Note: the PDK is modified. The flow below ran on ASAP7 with modified .lib files, in which the cells' delays, pin capacitances and power were randomly rescaled. The results are therefore not those of the original ASAP7. The other PDK files (.lef, .gds, wire RC) are unchanged.

$ cat src/rtl/pipe_ctrl_pkg.sv
// Shared definitions for the pipeline sequencing controller:
// state encoding, PC increment and default widths.
package pipe_ctrl_pkg;

  localparam int unsigned XLEN_DEF  = 32;
  localparam int unsigned RA_W_DEF  = 5;
  localparam int unsigned CNT_W_DEF = 32;

  // Sequential fetch advances by one 32-bit instruction.
  localparam int unsigned PC_INC = 4;

  // Controller states (plain constants so older blocks can share them).
  localparam int unsigned STATE_W = 2;
  localparam logic [1:0] ST_BOOT = 2'd0;
  localparam logic [1:0] ST_RUN  = 2'd1;
  localparam logic [1:0] ST_WAIT = 2'd2;

  // Pipeline-register control bundle produced each cycle.
  typedef struct packed {
    logic pc_stall;
    logic ifid_stall;
    logic ifid_flush;
    logic idex_flush;
  } ctrl_t;

  localparam ctrl_t CTRL_IDLE = '{pc_stall: 1'b0, ifid_stall: 1'b0,
                                  ifid_flush: 1'b0, idex_flush: 1'b0};

endpackage

$ cat src/rtl/pipe_ctrl_hazard_detect.sv
// Load-use hazard detector: the instruction in ID needs a register that the
// load currently in EX has not produced yet. Register x0 never hazards.
module pipe_ctrl_hazard_detect
  import pipe_ctrl_pkg::*;
#(
  parameter int unsigned RA_W = RA_W_DEF
) (
  input  logic [RA_W-1:0] id_rs1_i,
  input  logic            id_rs1_used_i,
  input  logic [RA_W-1:0] id_rs2_i,
  input  logic            id_rs2_used_i,
  input  logic [RA_W-1:0] ex_rd_i,
  input  logic            ex_is_load_i,
  output logic            lu_o
);

  logic rd_nonzero_s;
  logic rs1_hit_s;
  logic rs2_hit_s;

  // Compare both ID sources against the EX load destination.
  always_comb begin
    rd_nonzero_s = (ex_rd_i != {RA_W{1'b0}});
    rs1_hit_s    = id_rs1_used_i & (id_rs1_i == ex_rd_i);
    rs2_hit_s    = id_rs2_used_i & (id_rs2_i == ex_rd_i);
    lu_o         = ex_is_load_i & rd_nonzero_s & (rs1_hit_s | rs2_hit_s);
  end

endmodule

$ cat src/rtl/pipe_ctrl.sv
// Fetch/pipeline sequencing controller for the 5-stage CPU.
// Chooses the next PC and generates stall/flush for PC, IF/ID and ID/EX.
// Priority: redirect > instruction-memory wait > load-use > sequential.
// A redirect that arrives while fetch is waiting is parked and applied when
// the fetch completes. Stall/flush event counters feed trace/debug.
module pipe_ctrl
  import pipe_ctrl_pkg::*;
#(
  parameter int unsigned XLEN  = XLEN_DEF,
  parameter int unsigned RA_W  = RA_W_DEF,
  parameter int unsigned CNT_W = CNT_W_DEF
) (
  input  logic             clk,
  input  logic             rst,
  input  logic [XLEN-1:0]  pc,
  input  logic             imem_ready,
  input  logic [RA_W-1:0]  id_rs1,
  input  logic             id_rs1_used,
  input  logic [RA_W-1:0]  id_rs2,
  input  logic             id_rs2_used,
  input  logic [RA_W-1:0]  ex_rd,
  input  logic             ex_is_load,
  input  logic             ex_redirect,
  input  logic [XLEN-1:0]  ex_target,
  output logic [XLEN-1:0]  npc,
  output logic             pc_stall,
  output logic             ifid_stall,
  output logic             ifid_flush,
  output logic             idex_flush,
  output logic [CNT_W-1:0] stall_cnt,
  output logic [CNT_W-1:0] flush_cnt
);

  // Instruction addresses are word aligned; low two bits always cleared.
  localparam logic [XLEN-1:0] ALIGN_MASK = {{(XLEN-2){1'b1}}, 2'b00};

  logic [STATE_W-1:0] state_q;
  logic [STATE_W-1:0] state_d;
  logic               pend_vld_q;
  logic               pend_vld_d;
  logic [XLEN-1:0]    pend_tgt_q;
  logic [XLEN-1:0]    pend_tgt_d;
  logic [CNT_W-1:0]   stall_cnt_q;
  logic [CNT_W-1:0]   flush_cnt_q;

  logic               lu_s;
  logic [XLEN-1:0]    seq_pc_s;
  logic [XLEN-1:0]    ex_tgt_s;
  logic [XLEN-1:0]    npc_s;
  logic               apply_s;
  ctrl_t              ctrl_s;

  pipe_ctrl_hazard_detect #(
    .RA_W (RA_W)
  ) u_hazard (
    .id_rs1_i      (id_rs1),
    .id_rs1_used_i (id_rs1_used),
    .id_rs2_i      (id_rs2),
    .id_rs2_used_i (id_rs2_used),
    .ex_rd_i       (ex_rd),
    .ex_is_load_i  (ex_is_load),
    .lu_o          (lu_s)
  );

  // Candidate next-PC values, both forced to word alignment.
  always_comb begin
    seq_pc_s = (pc + XLEN'(PC_INC)) & ALIGN_MASK;
    ex_tgt_s = ex_target & ALIGN_MASK;
  end

  // Next-state and control decode by priority.
  always_comb begin
    state_d    = state_q;
    pend_vld_d = pend_vld_q;
    pend_tgt_d = pend_tgt_q;
    npc_s      = seq_pc_s;
    apply_s    = 1'b0;
    ctrl_s     = CTRL_IDLE;
    case (state_q)
      ST_BOOT: begin
        // First cycle out of reset: squash whatever sits in IF/ID.
        ctrl_s.ifid_flush = 1'b1;
        state_d           = ST_RUN;
      end
      ST_RUN, ST_WAIT: begin
        if (ex_redirect && imem_ready) begin
          // Fresh redirect applied immediately; it supersedes any pending one.
          npc_s             = ex_tgt_s;
          ctrl_s.ifid_flush = 1'b1;
          ctrl_s.idex_flush = 1'b1;
          apply_s           = 1'b1;
          pend_vld_d        = 1'b0;
          state_d           = ST_RUN;
        end else if (ex_redirect) begin
          // Fetch still busy: park the target, kill wrong-path work now.
          pend_vld_d        = 1'b1;
          pend_tgt_d        = ex_tgt_s;
          ctrl_s.pc_stall   = 1'b1;
          ctrl_s.ifid_flush = 1'b1;
          ctrl_s.idex_flush = 1'b1;
          state_d           = ST_WAIT;
        end else if (pend_vld_q && imem_ready) begin
          // Fetch completed; now steer to the parked target.
          npc_s             = pend_tgt_q;
          ctrl_s.ifid_flush = 1'b1;
          ctrl_s.idex_flush = 1'b1;
          apply_s           = 1'b1;
          pend_vld_d        = 1'b0;
          state_d           = ST_RUN;
        end else if (!imem_ready) begin
          // Fetch bubble; a load-use in ID still must not advance into EX.
          ctrl_s.pc_stall   = 1'b1;
          ctrl_s.ifid_flush = 1'b1;
          ctrl_s.idex_flush = lu_s;
          state_d           = ST_WAIT;
        end else if (lu_s) begin
          // Hold IF and ID for one cycle, inject a bubble into EX.
          ctrl_s.pc_stall   = 1'b1;
          ctrl_s.ifid_stall = 1'b1;
          ctrl_s.idex_flush = 1'b1;
          state_d           = ST_RUN;
        end else begin
          state_d = ST_RUN;
        end
      end
      default: begin
        // Unreachable encoding: recover through BOOT.
        ctrl_s.ifid_flush = 1'b1;
        pend_vld_d        = 1'b0;
        state_d           = ST_BOOT;
      end
    endcase
  end

  // Drive outputs; a flush always overrides a stall of the same register.
  always_comb begin
    npc        = npc_s;
    pc_stall   = ctrl_s.pc_stall;
    ifid_flush = ctrl_s.ifid_flush;
    ifid_stall = ctrl_s.ifid_stall & ~ctrl_s.ifid_flush;
    idex_flush = ctrl_s.idex_flush;
    stall_cnt  = stall_cnt_q;
    flush_cnt  = flush_cnt_q;
  end

  // State and pending-redirect registers; reset drops any parked redirect.
  always_ff @(posedge clk or posedge rst) begin
    if (rst) begin
      state_q    <= ST_BOOT;
      pend_vld_q <= 1'b0;
      pend_tgt_q <= {XLEN{1'b0}};
    end else begin
      state_q    <= state_d;
      pend_vld_q <= pend_vld_d;
      pend_tgt_q <= pend_tgt_d;
    end
  end

  // Debug event counters, free-running with wraparound.
  always_ff @(posedge clk or posedge rst) begin
    if (rst) begin
      stall_cnt_q <= {CNT_W{1'b0}};
      flush_cnt_q <= {CNT_W{1'b0}};
    end else begin
      stall_cnt_q <= stall_cnt_q + CNT_W'(ctrl_s.pc_stall);
      flush_cnt_q <= flush_cnt_q + CNT_W'(apply_s);
    end
  end

endmodule
$ cat config.mk
export PLATFORM = asap7
export DESIGN_NAME = pipe_ctrl
export DESIGN_NICKNAME = d
export VERILOG_FILES = /design/src/rtl/pipe_ctrl_pkg.sv /design/src/rtl/pipe_ctrl_hazard_detect.sv /design/src/rtl/pipe_ctrl.sv
export SDC_FILE = /design/constraint.sdc
export NUM_CORES = 1
export LEC_CHECK = 0
export ABC_CLOCK_PERIOD_IN_PS = 300
export BC_NLDM_LIB_FILES = /design/modified/asap7sc7p5t_AO_RVT_FF_nldm_211120.lib /design/modified/asap7sc7p5t_INVBUF_RVT_FF_nldm_220122.lib /design/modified/asap7sc7p5t_OA_RVT_FF_nldm_211120.lib /design/modified/asap7sc7p5t_SIMPLE_RVT_FF_nldm_211120.lib /design/modified/asap7sc7p5t_SEQ_RVT_FF_nldm_220123.lib
export BUFFER_PORTS_ARGS = -buffer_cell BUFx2_ASAP7_75t_R
export CAP_MARGIN = 25
export CORE_MARGIN = 1
export CORE_UTILIZATION = 55
export CORNER = BC
export DETAILED_ROUTE_END_ITERATION = 16
export PLACE_DENSITY = 0.83
export SYNTH_ARGS = -nofsm -noshare
export SYNTH_HDL_FRONTEND = slang
export SYNTH_SLANG_ARGS = --single-unit
$ cat constraint.sdc
# times in ps, capacitances in fF
create_clock -name clk -period 300 [get_ports clk]
set_input_delay 0 -clock clk [delete_from_list [all_inputs] [get_ports clk]]
set_output_delay 0 -clock clk [all_outputs]
set_load 1 [all_outputs]
$ cat asap7_excerpts/config.mk
# From asap7/config.mk (excerpt)
# The design's config.mk overrides what is set with ?=.
export DONT_USE_CELLS          = *x1p*_ASAP7* *xp*_ASAP7*
export DONT_USE_CELLS          += SDF* ICG*
export IO_PLACER_H             ?= M4
export IO_PLACER_V             ?= M5
export MIN_ROUTING_LAYER       ?= M2
export MIN_CLK_ROUTING_LAYER   ?= M4
export MAX_ROUTING_LAYER       ?= M7
$ cat asap7_excerpts/tech.lef
# From asap7/lef/asap7_tech_1x_201209.lef (excerpt)
LAYER M2
  TYPE ROUTING ;
  DIRECTION HORIZONTAL ;
  WIDTH 0.018 ;
  PITCH 0.045 0.036 ;
END M2
LAYER M3
  TYPE ROUTING ;
  DIRECTION VERTICAL ;
  PITCH 0.036 ;
  WIDTH 0.018 ;
END M3
LAYER M4
  TYPE ROUTING ;
  DIRECTION HORIZONTAL ;
  PITCH 0.048 ;
  WIDTH 0.024 ;
END M4
LAYER M5
  TYPE ROUTING ;
  DIRECTION VERTICAL ;
  PITCH 0.048 ;
  WIDTH 0.024 ;
END M5
LAYER M6
  TYPE ROUTING ;
  DIRECTION HORIZONTAL ;
  PITCH 0.064 ;
  WIDTH 0.032 ;
END M6
LAYER M7
  TYPE ROUTING ;
  DIRECTION VERTICAL ;
  PITCH 0.064 ;
  WIDTH 0.032 ;
  TYPE ROUTING ;
  DIRECTION VERTICAL ;
END M7
# From asap7/lef/asap7sc7p5t_28_R_1x_220121a.lef (excerpt)
SITE asap7sc7p5t
  CLASS CORE ;
  SIZE 0.054 BY 0.270 ;
END asap7sc7p5t
$ cat asap7_excerpts/setRC.tcl
# From asap7/setRC.tcl (excerpt)
# kohm/um and fF/um, for estimates until the routed wires are extracted.
set_layer_rc -layer M2 -resistance 4.62311E-02 -capacitance 1.84542E-01
set_layer_rc -layer M3 -resistance 3.63251E-02 -capacitance 1.53955E-01
set_layer_rc -layer M4 -resistance 2.03083E-02 -capacitance 1.89434E-01
set_layer_rc -layer M5 -resistance 1.93005E-02 -capacitance 1.71593E-01
set_layer_rc -layer M6 -resistance 1.18619E-02 -capacitance 1.76146E-01
set_layer_rc -layer M7 -resistance 1.25311E-02 -capacitance 1.47030E-01
set_wire_rc -signal -resistance 3.23151E-02 -capacitance 1.73323E-01
set_wire_rc -clock -resistance 5.13971E-02 -capacitance 1.44549E-01
$ cat asap7_excerpts/modified/cells.lib
/* modified .lib: these are not the original PDK's values */
/* An excerpt, not the whole library; the values are the modified ones that the flow read. Cells:
   for some kinds of gate, the type with the most total area after synthesis of run 1. Some cells of
   the worst setup path after synthesis of run 1 are included. Delay tables are given for some arcs
   of that path, cut to the rows and columns near its slews and loads. The other tables are samples,
   cut to their first index points. Units and nominal conditions, the same in each file, are given
   once. Other cells, attributes and tables are omitted. */
/* /design/modified/asap7sc7p5t_AO_RVT_FF_nldm_211120.lib (modified) */
library (asap7sc7p5t_AO_RVT_FF_nldm_211120) {
  delay_model : table_lookup;
  capacitive_load_unit (1,ff);
  leakage_power_unit : "1pW";
  time_unit : "1ps";
  voltage_unit : "1V";
  input_threshold_pct_fall : 50;
  input_threshold_pct_rise : 50;
  nom_voltage : 0.77;
  output_threshold_pct_fall : 50;
  output_threshold_pct_rise : 50;
  slew_lower_threshold_pct_fall : 10;
  slew_lower_threshold_pct_rise : 10;
  slew_upper_threshold_pct_fall : 90;
  slew_upper_threshold_pct_rise : 90;
  lu_table_template (delay_template_7x7_x1) {
    variable_1 : input_net_transition;
    variable_2 : total_output_net_capacitance;
  }
  cell (AOI22x1_ASAP7_75t_R) {
    area : 0.1458;
    leakage_power () {
      value : 89.5732;
    }
    pin (Y) {
      direction : output;
      function : "(!A1 * !B1) + (!A1 * !B2) + (!A2 * !B1) + (!A2 * !B2)";
      timing () {
        related_pin : "A1";
        timing_sense : negative_unate;
        timing_type : combinational;
        cell_rise (delay_template_7x7_x1) {
          index_1 ("5, 10, 20");
          index_2 ("0.72, 1.44");
          values ( \
            "6.16598, 7.47511", \
            "7.22106, 8.52385", \
            "9.13567, 10.6551" \
          );
        }
      }
    }
    pin (A1) {
      direction : input;
      capacitance : 1.57057;
    }
    pin (A2) {
      direction : input;
      capacitance : 1.7488;
    }
    pin (B1) {
      direction : input;
      capacitance : 1.44518;
    }
    pin (B2) {
      direction : input;
      capacitance : 1.63561;
    }
  }
}
/* /design/modified/asap7sc7p5t_INVBUF_RVT_FF_nldm_220122.lib (modified) */
library (asap7sc7p5t_INVBUF_RVT_FF_nldm_211120) {
  lu_table_template (delay_template_7x7_x1) {
    variable_1 : input_net_transition;
    variable_2 : total_output_net_capacitance;
  }
  power_lut_template (power_template_7x7_x1) {
    variable_1 : input_transition_time;
    variable_2 : total_output_net_capacitance;
  }
  cell (BUFx2_ASAP7_75t_R) {
    area : 0.0729;
    leakage_power () {
      value : 66.1037;
    }
    pin (Y) {
      direction : output;
      function : "A";
    }
    pin (A) {
      direction : input;
      capacitance : 0.513567;
    }
  }
  cell (BUFx3_ASAP7_75t_R) {
    area : 0.08748;
    pin (Y) {
      direction : output;
      function : "A";
      timing () {
        related_pin : "A";
        timing_sense : positive_unate;
        timing_type : combinational;
        cell_fall (delay_template_7x7_x1) {
          index_1 ("5, 10");
          index_2 ("2.88, 5.76");
          values ( \
            "8.68499, 10.3963", \
            "9.7025, 11.4096" \
          );
        }
      }
    }
    pin (A) {
      direction : input;
      capacitance : 0.617227;
    }
  }
  cell (INVx1_ASAP7_75t_R) {
    area : 0.04374;
    leakage_power () {
      value : 27.0714;
    }
    pin (Y) {
      direction : output;
      function : "!A";
      timing () {
        related_pin : "A";
        timing_sense : negative_unate;
        timing_type : combinational;
        cell_rise (delay_template_7x7_x1) {
          index_1 ("5, 10");
          index_2 ("0.72, 1.44");
          values ( \
            "4.63325, 6.39499", \
            "5.95176, 7.89517" \
          );
        }
      }
      internal_power () {
        related_pin : "A";
        rise_power (power_template_7x7_x1) {
          index_1 ("5, 10");
          index_2 ("0.72, 1.44");
          values ( \
            "0.106158, 0.109332", \
            "0.102211, 0.104122" \
          );
        }
      }
    }
    pin (A) {
      direction : input;
      capacitance : 0.629019;
    }
  }
}
/* /design/modified/asap7sc7p5t_OA_RVT_FF_nldm_211120.lib (modified) */
library (asap7sc7p5t_OA_RVT_FF_nldm_211120) {
  lu_table_template (delay_template_7x7_x1) {
    variable_1 : input_net_transition;
    variable_2 : total_output_net_capacitance;
  }
  cell (OA21x2_ASAP7_75t_R) {
    area : 0.10206;
    leakage_power () {
      value : 172.854;
    }
    pin (Y) {
      direction : output;
      function : "(A1 * B) + (A2 * B)";
      timing () {
        related_pin : "A1";
        timing_sense : positive_unate;
        timing_type : combinational;
        cell_rise (delay_template_7x7_x1) {
          index_1 ("5, 10");
          index_2 ("1.44, 2.88, 5.76");
          values ( \
            "9.62586, 11.1833, 13.8511", \
            "10.5253, 12.0831, 14.7488" \
          );
        }
      }
    }
    pin (A1) {
      direction : input;
      capacitance : 0.69256;
    }
    pin (A2) {
      direction : input;
      capacitance : 0.726309;
    }
    pin (B) {
      direction : input;
      capacitance : 0.71268;
    }
  }
}
/* /design/modified/asap7sc7p5t_SIMPLE_RVT_FF_nldm_211120.lib (modified) */
library (asap7sc7p5t_SIMPLE_RVT_FF_nldm_250407) {
  lu_table_template (delay_template_7x7) {
    variable_1 : input_net_transition;
    variable_2 : total_output_net_capacitance;
  }
  power_lut_template (power_template_7x7) {
    variable_1 : input_transition_time;
    variable_2 : total_output_net_capacitance;
  }
  cell (AND2x2_ASAP7_75t_R) {
    area : 0.08748;
    cell_leakage_power : 74.9394;
    leakage_power () {
      value : 74.9394;
    }
    pin (Y) {
      direction : output;
      function : "(A * B)";
      timing () {
        related_pin : "A";
        timing_sense : positive_unate;
        timing_type : combinational;
        cell_rise (delay_template_7x7) {
          index_1 ("5, 10, 20");
          index_2 ("1.44, 2.88, 5.76");
          values ( \
            "8.35609, 9.7869, 12.2551", \
            "8.91383, 10.3433, 12.8082", \
            "9.90922, 11.3462, 13.8185" \
          );
        }
      }
    }
    pin (A) {
      direction : input;
      capacitance : 0.548561;
    }
    pin (B) {
      direction : input;
      capacitance : 0.559701;
    }
  }
  cell (MAJx2_ASAP7_75t_R) {
    area : 0.13122;
    cell_leakage_power : 174.746;
    leakage_power () {
      value : 174.746;
    }
    pin (Y) {
      direction : output;
      function : "(A * B) + (A * C) + (B * C)";
      timing () {
        related_pin : "A";
        timing_sense : positive_unate;
        timing_type : combinational;
        cell_rise (delay_template_7x7) {
          index_1 ("5, 10, 20");
          index_2 ("1.44, 2.88");
          values ( \
            "15.2387, 17.5963", \
            "16.5631, 18.9171", \
            "19.183, 21.53" \
          );
        }
      }
    }
    pin (A) {
      direction : input;
      capacitance : 0.673291;
    }
    pin (B) {
      direction : input;
      capacitance : 1.27571;
    }
    pin (C) {
      direction : input;
      capacitance : 1.0986;
    }
  }
  cell (NAND2x1_ASAP7_75t_R) {
    area : 0.08748;
    cell_leakage_power : 69.3717;
    leakage_power () {
      value : 69.3717;
    }
    pin (Y) {
      direction : output;
      function : "(!A) + (!B)";
      timing () {
        related_pin : "A";
        timing_sense : negative_unate;
        timing_type : combinational;
        cell_rise (delay_template_7x7) {
          index_1 ("5, 10, 20");
          index_2 ("0.72, 1.44");
          values ( \
            "3.95502, 4.97617", \
            "4.79093, 5.81818", \
            "6.27009, 7.49236" \
          );
        }
      }
    }
    pin (A) {
      direction : input;
      capacitance : 1.15451;
    }
    pin (B) {
      direction : input;
      capacitance : 1.15619;
    }
  }
  cell (NOR2x1_ASAP7_75t_R) {
    area : 0.08748;
    cell_leakage_power : 67.8919;
    leakage_power () {
      value : 67.8919;
    }
    pin (Y) {
      direction : output;
      function : "(!A * !B)";
      timing () {
        related_pin : "A";
        timing_sense : negative_unate;
        timing_type : combinational;
        cell_rise (delay_template_7x7) {
          index_1 ("5, 10, 20");
          index_2 ("0.72, 1.44");
          values ( \
            "5.01103, 6.40619", \
            "5.91112, 7.35081", \
            "7.07073, 8.78723" \
          );
        }
      }
    }
    pin (A) {
      direction : input;
      capacitance : 1.06765;
    }
    pin (B) {
      direction : input;
      capacitance : 1.08211;
    }
  }
  cell (OR4x1_ASAP7_75t_R) {
    area : 0.10206;
    cell_leakage_power : 77.1678;
    leakage_power () {
      value : 77.1678;
    }
    pin (Y) {
      direction : output;
      function : "(A) + (B) + (C) + (D)";
    }
    pin (A) {
      direction : input;
      capacitance : 0.637222;
    }
    pin (B) {
      direction : input;
      capacitance : 0.595236;
    }
    pin (C) {
      direction : input;
      capacitance : 0.593964;
    }
    pin (D) {
      direction : input;
      capacitance : 0.61153;
    }
  }
  cell (OR5x1_ASAP7_75t_R) {
    area : 0.11664;
    pin (Y) {
      direction : output;
      function : "(A) + (B) + (C) + (D) + (E)";
      timing () {
        related_pin : "B";
        timing_sense : positive_unate;
        timing_type : combinational;
        cell_fall (delay_template_7x7) {
          index_1 ("5, 10");
          index_2 ("0.72, 1.44");
          values ( \
            "20.1619, 22.4828", \
            "20.86, 23.1744" \
          );
        }
      }
    }
    pin (A) {
      direction : input;
      capacitance : 0.55032;
    }
    pin (B) {
      direction : input;
      capacitance : 0.506804;
    }
    pin (C) {
      direction : input;
      capacitance : 0.50486;
    }
    pin (D) {
      direction : input;
      capacitance : 0.505254;
    }
    pin (E) {
      direction : input;
      capacitance : 0.5448;
    }
  }
  cell (TIEHIx1_ASAP7_75t_R) {
    area : 0.04374;
    cell_leakage_power : 1.15025;
    leakage_power () {
      value : 1.15025;
    }
    pin (H) {
      direction : output;
      function : "1";
    }
  }
  cell (XNOR2x1_ASAP7_75t_R) {
    area : 0.17496;
    pin (Y) {
      direction : output;
      function : "(A * B) + (!A * !B)";
      timing () {
        related_pin : "B";
        timing_sense : non_unate;
        timing_type : combinational;
        cell_rise (delay_template_7x7) {
          index_1 ("10, 20");
          index_2 ("0.72, 1.44, 2.88");
          values ( \
            "7.56682, 9.24462, 12.5218", \
            "9.11995, 11.0785, 14.6003" \
          );
        }
      }
    }
    pin (A) {
      direction : input;
      capacitance : 1.52991;
    }
    pin (B) {
      direction : input;
      capacitance : 1.54631;
    }
  }
  cell (XNOR2x2_ASAP7_75t_R) {
    area : 0.16038;
    cell_leakage_power : 211.48;
    leakage_power () {
      value : 211.48;
    }
    pin (Y) {
      direction : output;
      function : "(A * B) + (!A * !B)";
      internal_power () {
        related_pin : "B";
        rise_power (power_template_7x7) {
          index_1 ("5, 10, 20");
          index_2 ("1.44, 2.88");
          values ( \
            "0.871257, 0.885006", \
            "0.862934, 0.87586", \
            "0.857888, 0.871073" \
          );
        }
      }
    }
    pin (A) {
      direction : input;
      capacitance : 0.984838;
    }
    pin (B) {
      direction : input;
      capacitance : 0.923049;
    }
  }
}
/* /design/modified/asap7sc7p5t_SEQ_RVT_FF_nldm_220123.lib (modified) */
library (asap7sc7p5t_SEQ_RVT_FF_nldm_220123) {
  lu_table_template (delay_template_7x7) {
    variable_1 : input_net_transition;
    variable_2 : total_output_net_capacitance;
  }
  power_lut_template (passive_power_template_7x1) {
    variable_1 : input_transition_time;
  }
  cell (DFFASRHQNx1_ASAP7_75t_R) {
    area : 0.37908;
    leakage_power () {
      value : 261.219;
    }
    pin (QN) {
      direction : output;
      function : "IQN";
      timing () {
        related_pin : "CLK";
        timing_sense : non_unate;
        timing_type : rising_edge;
        cell_fall (delay_template_7x7) {
          index_1 ("5, 10");
          index_2 ("1.44, 2.88, 5.76");
          values ( \
            "24.6688, 28.5215, 34.3978", \
            "25.6065, 29.4596, 35.3342" \
          );
        }
      }
    }
    pin (CLK) {
      direction : input;
      capacitance : 0.457868;
      internal_power () {
        when : "(!D * !RESETN * !SETN * !QN)";
        rise_power (passive_power_template_7x1) {
          index_1 ("5, 10, 20");
          values ( \
            "0.30105, 0.296694, 0.292475" \
          );
        }
      }
    }
    pin (D) {
      direction : input;
      capacitance : 0.56732;
    }
    pin (RESETN) {
      direction : input;
      capacitance : 0.730647;
    }
    pin (SETN) {
      direction : input;
      capacitance : 1.05966;
    }
    ff (IQN,IQNN) {
      clear : "!SETN";
      clocked_on : "CLK";
      next_state : "!D";
      preset : "!RESETN";
    }
  }
}
The following results are with the modified .lib, not the original.
Use of the excerpt's cells after synthesis of run 1 --
Cells by type:
- DFFASRHQNx1 | number 97, area of all instances 36.771 um^2
- XNOR2x2 | number 80, area of all instances 12.830 um^2
- INVx1 | number 96, area of all instances 4.199 um^2
- OA21x2 | number 39, area of all instances 3.980 um^2
- NAND2x1 | number 41, area of all instances 3.587 um^2
- OR4x1 | number 32, area of all instances 3.266 um^2
- AOI22x1 | number 20, area of all instances 2.916 um^2
- BUFx2 | number 35, area of all instances 2.552 um^2
- OR5x1 | number 19, area of all instances 2.216 um^2
- AND2x2 | number 15, area of all instances 1.312 um^2
- XNOR2x1 | number 5, area of all instances 0.875 um^2
- NOR2x1 | number 6, area of all instances 0.525 um^2
- BUFx3 | number 4, area of all instances 0.350 um^2
- MAJx2 | number 2, area of all instances 0.262 um^2
- TIEHIx1 | number 1, area of all instances 0.044 um^2
- other types (15) | number 142, area of all instances 14.930 um^2
- all cells | number 634, area of all instances 90.615 um^2

Cell delays on the worst setup path before layout of run 1 --
Ideal clock, no wire load.
Start of the path: path type register to register, launch clock arrival 0.0 ps
Arc by arc:
- DFFASRHQNx1 | arc CLK->QN, edge in and out rise->fall, input transition 0.0 ps, fanout 6, load 4.59 fF, arc delay 31.1 ps
- OR4x1 | arc B->Y, edge in and out fall->fall, input transition 21.3 ps, fanout 2, load 1.84 fF, arc delay 22.8 ps
- OR3x1 | arc C->Y, edge in and out fall->fall, input transition 11.4 ps, fanout 1, load 0.54 fF, arc delay 14.8 ps
- OR5x1 | arc E->Y, edge in and out fall->fall, input transition 5.7 ps, fanout 1, load 0.62 fF, arc delay 22.8 ps
- BUFx3 | arc A->Y, edge in and out fall->fall, input transition 7.9 ps, fanout 8, load 5.57 fF, arc delay 10.9 ps
- OR5x1 | arc B->Y, edge in and out fall->fall, input transition 7.9 ps, fanout 1, load 0.62 fF, arc delay 20.2 ps
- BUFx3 | arc A->Y, edge in and out fall->fall, input transition 7.9 ps, fanout 7, load 5.47 fF, arc delay 10.8 ps
- OR4x1 | arc D->Y, edge in and out fall->fall, input transition 7.8 ps, fanout 1, load 1.55 fF, arc delay 21.3 ps
- XNOR2x1 | arc B->Y, edge in and out fall->rise, input transition 10.4 ps, fanout 1, load 0.57 fF, arc delay 7.3 ps
At the end point: data arrival time 161.9 ps, data required time 290.9 ps, slack 129.0 ps

The following results are with the modified .lib, not the original.
==> results of run 1 <==
[where the power goes]
group | internal [uW] | switching, uW | leakage (uW)
logic | 412 | 489 | 0.0519
registers | 541 | 136 | 0.0154
clock network | 56.8 | 155 | 0.000836
[cells in the mapped netlist]
library cell,instances,share of area
NOR2x1,6,0.0058
OAI21x1,6,0.0077
OR4x1,32,0.036
AND3x1,13,0.013
OR5x1,19,0.024
INVx1,96,0.046
AND2x2,15,0.014
AOI22x1,20,0.032
TIEHIx1,1,0.00048
AND5x1,7,0.0090
AO221x1,1,0.0016
INVx2,1,0.00064
XOR2x2,8,0.014
OR3x1,28,0.027
BUFx2,35,0.028
OR2x2,7,0.0068
TIELOx1,1,0.00048
NAND2x1,41,0.040
DFFASRHQNx1,97,0.41
AND4x1,9,0.010
AOI21x1,11,0.014
AO32x1,24,0.031
BUFx3,4,0.0039
AO21x1,19,0.018
AO22x1,6,0.0087
AO211x2,1,0.0026
XNOR2x1,5,0.0097
XNOR2x2,80,0.14
OA21x2,39,0.044
MAJx2,2,0.0029
[cells by family after synthesis]
family                     share of synthesized area
DFF                                            0.406
buffers and inverters                         0.0790
adders and majority gates                    0.00290
and+or+nand+nor                                0.186
xor gates and xnor gates                       0.165
AOI/OAI and AO/OA                              0.160
other                                       0.000965
[worst max-delay path by stage]
stage | start | endpoint | slack [ps] | cells after the start
final | state_q[1]$_DFF_PP0_ | flush_cnt[31]$_DFF_PP0_ | 86 | 6
after global routing | state_q[1]$_DFF_PP0_ | flush_cnt[31]$_DFF_PP0_ | 80 | 6
after CTS | state_q[1]$_DFF_PP0_ | flush_cnt[31]$_DFF_PP0_ | 86 | 6
after detailed placement | state_q[1]$_DFF_PP0_ | flush_cnt[31]$_DFF_PP0_ | 88 | 6
after global placement | state_q[1]$_DFF_PP0_ | flush_cnt[31]$_DFF_PP0_ | 89 | 6
after floorplan | flush_cnt[4]$_DFF_PP0_ | flush_cnt[28]$_DFF_PP0_ | 129 | 8
[registers in the layout (all words and copies together) (netlist names)]
register    flops
pend_vld_q      1
pend_tgt_q     30
stall_cnt      32
state_q         2
flush_cnt      32
[timing repair]
item / 4_1_cts / 5_1_grt
setup buffers: 0 / 0
hold buffers: 100 / 1
hold endpoints to repair: 30 / 1
[tightest hold or removal path, delay by kind of cell]
family          cells  cell delay (ps)
buf+inv             4               29
compound gates      1                9
[cell type report]
| type | instances | area [sq um] | area share |
|---|---|---|---|
| clock buffers | 11 | 1.11 | 0.00943 |
| clock inverters | 4 | 0.350 | 0.00298 |
| inverters | 97 | 4.27 | 0.0363 |
| multi-input cells | 399 | 46.6 | 0.396 |
| flip-flops and latches | 97 | 36.8 | 0.313 |
| well taps | 94 | 2.74 | 0.0233 |
| tie cells | 99 | 4.33 | 0.0368 |
| repair buffers | 287 | 21.4 | 0.182 |
[routing by layer]
layer  vias to the layer above  global-route usage  wire (um)
M1                        2776                   -          -
M2                        3946               0.239        660
M3                         592               0.218        978
M4                         106              0.0460        257
M5                           0              0.0317         79
M6                           0                   0          0
M7                           -                   0          0
[through the flow]
step                total power [uW]  std cells  hold WS [ps]  setup slack, ps
finish                          1790       1088         0.578             85.6
global route                    1860       1088         0.199             79.5
CTS                             1790       1087        0.0103             86.4
detailed placement              1510        972          10.6             87.8
global placement                1490        970          10.6             88.9
floorplan                       1330        731          2.81              129
==> impl_metrics.tcl, run 1 <==
set metrics [dict create \
    status "finished clean" \
    htreeDepth 3 \
    p_leak_uw 0.0681 \
    vias_per_cell 6.82 \
    slowest_stage "XNOR2x1" \
    rr_endpoint "flush_cnt[31]$_DFF_PP0_" \
    worstPathMaxFanout 13 \
    drcViolationCount 0 \
    clkLatencyLatePin_ps 30 \
    cts_made_buffers 9 \
    p_per_area_nw_per_um2 15200 \
    clock.fmax_mhz 4660 \
    final_common_cell "BUFx2" \
    netlist_area_sq_um 90.6 \
    min_to "pend_tgt_q[20]$_DFFE_PP0P_" \
    fin_crit_sh 0.715 \
    wire_per_inst_um 1.82 \
    hold_depth 5 \
    fin_tns_setup_ps 0 \
    post_cts_resized 0 \
    finalWirelength_um 1980 \
    overflow 0 \
    final_util 0.724 \
    avgSynthCellArea_sq_um 0.143 \
    finalHoldViolations 0 \
    die_h_um 14.8 \
    grt_pass1_vias 6940 \
    rows 47 \
    io_buffer_count 179 \
    vdd_drop_max_mv 6.90 \
    routed-via-count 7420 \
    io_pins 186 \
    cts_sinks 97 \
    area_growth_pct 29.7 \
    fillers 858 \
    r2r_start "state_q[1]$_DFF_PP0_" \
    die_area_sq_um 220 \
    placed_area_sq_um 109 \
    grt_pass1_wl_um 3240 \
    path_cells "XNOR2x1 -> AO211x2 -> OR5x1 -> OR5x1 -> OR4x1 -> XNOR2x1" \
    skew_ps 2.26 \
    start_util 0.558 \
    yosysUniqueCellTypes 30 \
    cap_viol_max_count 0 \
    fin_nets 1076 \
    slew_headroom 0.495 \
    hp-start "ex_target[20]" \
    hp-class "in2reg" \
    rsz0062_at_grt "no" \
    r2r_slack_ps 86 \
    ys_seq_elements 97 \
    crit_family "simple AND/OR/NAND/NOR gates" \
    core-area_sq_um 162 \
    syn-instance-count 634 \
    worstPathArrival_ps 235 \
    die_w_um 14.8 \
    fin_area_sq_um 118 \
    drt_iter0_drc 208 \
    clk_root_buffer_cell "BUFx4" \
    place_congestion 0.574 \
    num_antenna_cells 0 \
    reg2regPathDepth 6 \
    track_usage 0.109 \
    dp_hpwl_um 1440 \
    grt_max_degree 54 \
    cts_tree "built" \
    start_kind "register" \
    critPathMaxStageDelay_ps 40 \
    cts.path.max_buffers 2 \
    final_max_slew_viol_count 0 \
    fin_crit_ps 214 \
    ys_seq_area_frac 0.406 \
    path_clk_slew_ps 14 \
    cp_data_required_time_ps 321 \
    setup_viol 0 \
    drive_gt1_frac 0.459 \
    tightest_slew_ps 162 \
    criticalPathCategory "reg2reg" \
    drt_first_pass_iters 4 \
    layout_common_cells "BUFx2, DFFASRHQNx1, TIEHIx1, INVx1, XNOR2x2" \
    crit_buf_inv 0 \
    yosysWarnings 1 \
    endpoint_kind "register" \
    drt.antenna.violating_nets 0 \
]
Power figures use the tool's default switching activity.
==> run 2, diff against run 1 <==
--- a/config.mk
+++ b/config.mk
@@ -5,15 +5,15 @@
 export SDC_FILE = /design/constraint.sdc
 export NUM_CORES = 1
 export LEC_CHECK = 0
-export ABC_CLOCK_PERIOD_IN_PS = 300
+export ABC_CLOCK_PERIOD_IN_PS = 180
 export BC_NLDM_LIB_FILES = /design/modified/asap7sc7p5t_AO_RVT_FF_nldm_211120.lib /design/modified/asap7sc7p5t_INVBUF_RVT_FF_nldm_220122.lib /design/modified/asap7sc7p5t_OA_RVT_FF_nldm_211120.lib /design/modified/asap7sc7p5t_SIMPLE_RVT_FF_nldm_211120.lib /design/modified/asap7sc7p5t_SEQ_RVT_FF_nldm_220123.lib
 export BUFFER_PORTS_ARGS = -buffer_cell BUFx2_ASAP7_75t_R
 export CAP_MARGIN = 25
 export CORE_MARGIN = 1
-export CORE_UTILIZATION = 55
+export CORE_UTILIZATION = 49
 export CORNER = BC
 export DETAILED_ROUTE_END_ITERATION = 16
-export PLACE_DENSITY = 0.83
+export PLACE_DENSITY = 0.78
 export SYNTH_ARGS = -nofsm -noshare
 export SYNTH_HDL_FRONTEND = slang
 export SYNTH_SLANG_ARGS = --single-unit
==> constraint.sdc (replaced) <==
# times in ps, capacitances in fF
create_clock -name clk -period 180 [get_ports clk]
set_input_delay 0 -clock clk [delete_from_list [all_inputs] [get_ports clk]]
set_output_delay 0 -clock clk [all_outputs]
set_load 1 [all_outputs]
The following results are with the modified .lib, not the original.
==> run 2 against run 1 <==
  * First-iteration DRC count up 11%
  * Cell count up 3.4%
  * Largest power group unchanged
  * Hold slack better by 0.60 ps
  * Combinational power up 74%
  * Critical endpoint is now npc[28]
  * Clock power up 97%
==> impl_metrics.tcl, run 2 (synthesis results as in run 1) <==
set metrics [dict create \
    fin_area_sq_um 121 \
    core-area_sq_um 183 \
    rsz0062_at_grt "no" \
    cts-hold-fix-buffers 111 \
    fin_crit_ps 173 \
    p_switching_uw 1350 \
    dp.cells 994 \
    hp-class "in2reg" \
    skew_ps 2.43 \
    htreeDepth 3 \
    p_seq_frac 0.355 \
    drcViolationCount 0 \
    cts_made_buffers 9 \
    vdd_drop_max_mv 12.5 \
    criticalPathCategory "reg2out" \
    p_per_area_nw_per_um2 25500 \
    final_max_slew_viol_count 0 \
    num_antenna_cells 0 \
    vias_per_cell 6.62 \
    ff_latch_area_sq_um 36.8 \
    worstPathArrival_ps 173 \
    cts_sinks 97 \
    pre_cts_slack_ps 10.7 \
    cap_viol_max_count 0 \
    rows 50 \
    clkLatencyLatePin_ps 30 \
    combinationalPowerShare 0.509 \
    multi_input_area_sq_um 46.6 \
    placed_area_sq_um 110 \
    post_cts_resized 0 \
    finalWirelength_um 2030 \
    place_congestion 0.566 \
    dp_hpwl_um 1450 \
    area_growth_pct 33.3 \
    endpoint_kind "primary output" \
    grt_pass1_vias 6803 \
    layout.cells.non_filler 1125 \
    grt_pass1_wl_um 3230 \
    tightest_slew_ps 107 \
    layout_common_cells "BUFx2, DFFASRHQNx1, TIEHIx1, INVx1, XNOR2x2" \
    grt_max_degree 98 \
    wire_per_inst_um 1.80 \
    power.internal_uw 1730 \
    cts.path.max_buffers 2 \
    die_area_sq_um 243 \
    fillers 910 \
    p_leak_uw 0.0699 \
    setup_viol 0 \
    track_usage 0.0988 \
    fin_crit_sh 0.961 \
    worstPathMaxFanout 30 \
    overflow 0 \
    cts_tree "built" \
    start_kind "register" \
    slew_headroom 0.665 \
    drt_iter0_drc 230 \
    final_common_cell "BUFx2" \
    die_w_um 15.6 \
    post-cts-setup-buffers 0 \
    p_clk_frac 0.135 \
    path_clk_slew_ps 15 \
    routed-via-count 7452 \
    clock.fmax_mhz 5780 \
    status "finished clean" \
    fin_nets 1106 \
    drt.antenna.violating_nets 0 \
    final.setup.worst_slack_ps 7.05 \
    die_h_um 15.6 \
    start_util 0.495 \
    swShare 0.438 \
    fin_tns_setup_ps 0 \
    io_pins 186 \
    finalHoldViolations 0 \
    io_buffer_count 179 \
    drive_gt1_frac 0.475 \
    cp_data_required_time_ps 180 \
    clk_root_buffer_cell "BUFx4" \
    drt_first_pass_iters 4 \
]
==> run 2: cell count changes in the layout (fill, tap and decap cells not counted) <==
cell	delta
BUFx3	+17
BUFx12f	-1
BUFx2	+13
INVx3	-2
BUFx4f	-1
INVx5	+1
BUFx16f	+1
INVx2	+1
CKINVDCx6p67	+2
==> run 2: layout make-up <==
type                       instances  area share
sequential                        97       0.304
multi-input combinational        399       0.386
tie                               99      0.0358
tap                              100      0.0241
timing repair buffer             317       0.196
inverter                          97      0.0354
clock inverter                     6     0.00881
clock buffer                      10      0.0103
==> run 2: final timing paths <==
path                                               from                    endpoint  slack [ps]  cells past startpoint
worst max register to register   flush_cnt[5]$_DFF_PP0_     flush_cnt[14]$_DFF_PP0_           8                      7
max in group asynchronous                           rst   pend_tgt_q[6]$_DFFE_PP0P_         140                      6
worst max-delay path               state_q[1]$_DFF_PP0_                     npc[28]           7                      7
min in group asynchronous                           rst     flush_cnt[31]$_DFF_PP0_           4                      6
worst min register to register  flush_cnt[31]$_DFF_PP0_     flush_cnt[31]$_DFF_PP0_          28                      2
worst min-delay path                      ex_target[18]  pend_tgt_q[18]$_DFFE_PP0P_           1                      5
==> run 2: metrics by stage <==
stage,utilization,hold slack (ps),total power (uW)
after floorplan,-,2.81,2220
after global placement,0.602,10.5,2530
after detailed placement,0.602,10.7,2540
after CTS,0.659,0.154,3080
after global routing,0.660,0.0139,3200
final,0.660,1.18,3080
==> run 2: worst max-delay path, stage by stage, from the launching register on <==
cell and delay, ps:
DFFASRHQNx1 29, BUFx3 12, XOR2x2 25, BUFx3 26, NAND2x1 7, AO32x1 15
AO22x1 13, BUFx2 9
==> run 2: metal layers <==
layer / share of wire / vias up / wire, um / track usage
M7: 0 / - / 0 / 0
M6: 0 / 0 / 0 / 0
M5: 0.045 / 2 / 91 / 0.0336
M4: 0.13 / 104 / 265 / 0.0380
M3: 0.47 / 555 / 959 / 0.191
M2: 0.35 / 3951 / 707 / 0.224
M1: - / 2840 / - / -
==> run 2: power by group through the flow <==
stage / registers, uW / clock network, uW / logic (uW)
after floorplan: 1100 / 0 / 1130
after global placement: 1100 / 0 / 1430
after detailed placement: 1100 / 0 / 1440
after CTS: 1090 / 422 / 1570
after global routing: 1110 / 447 / 1650
final: 1090 / 417 / 1570
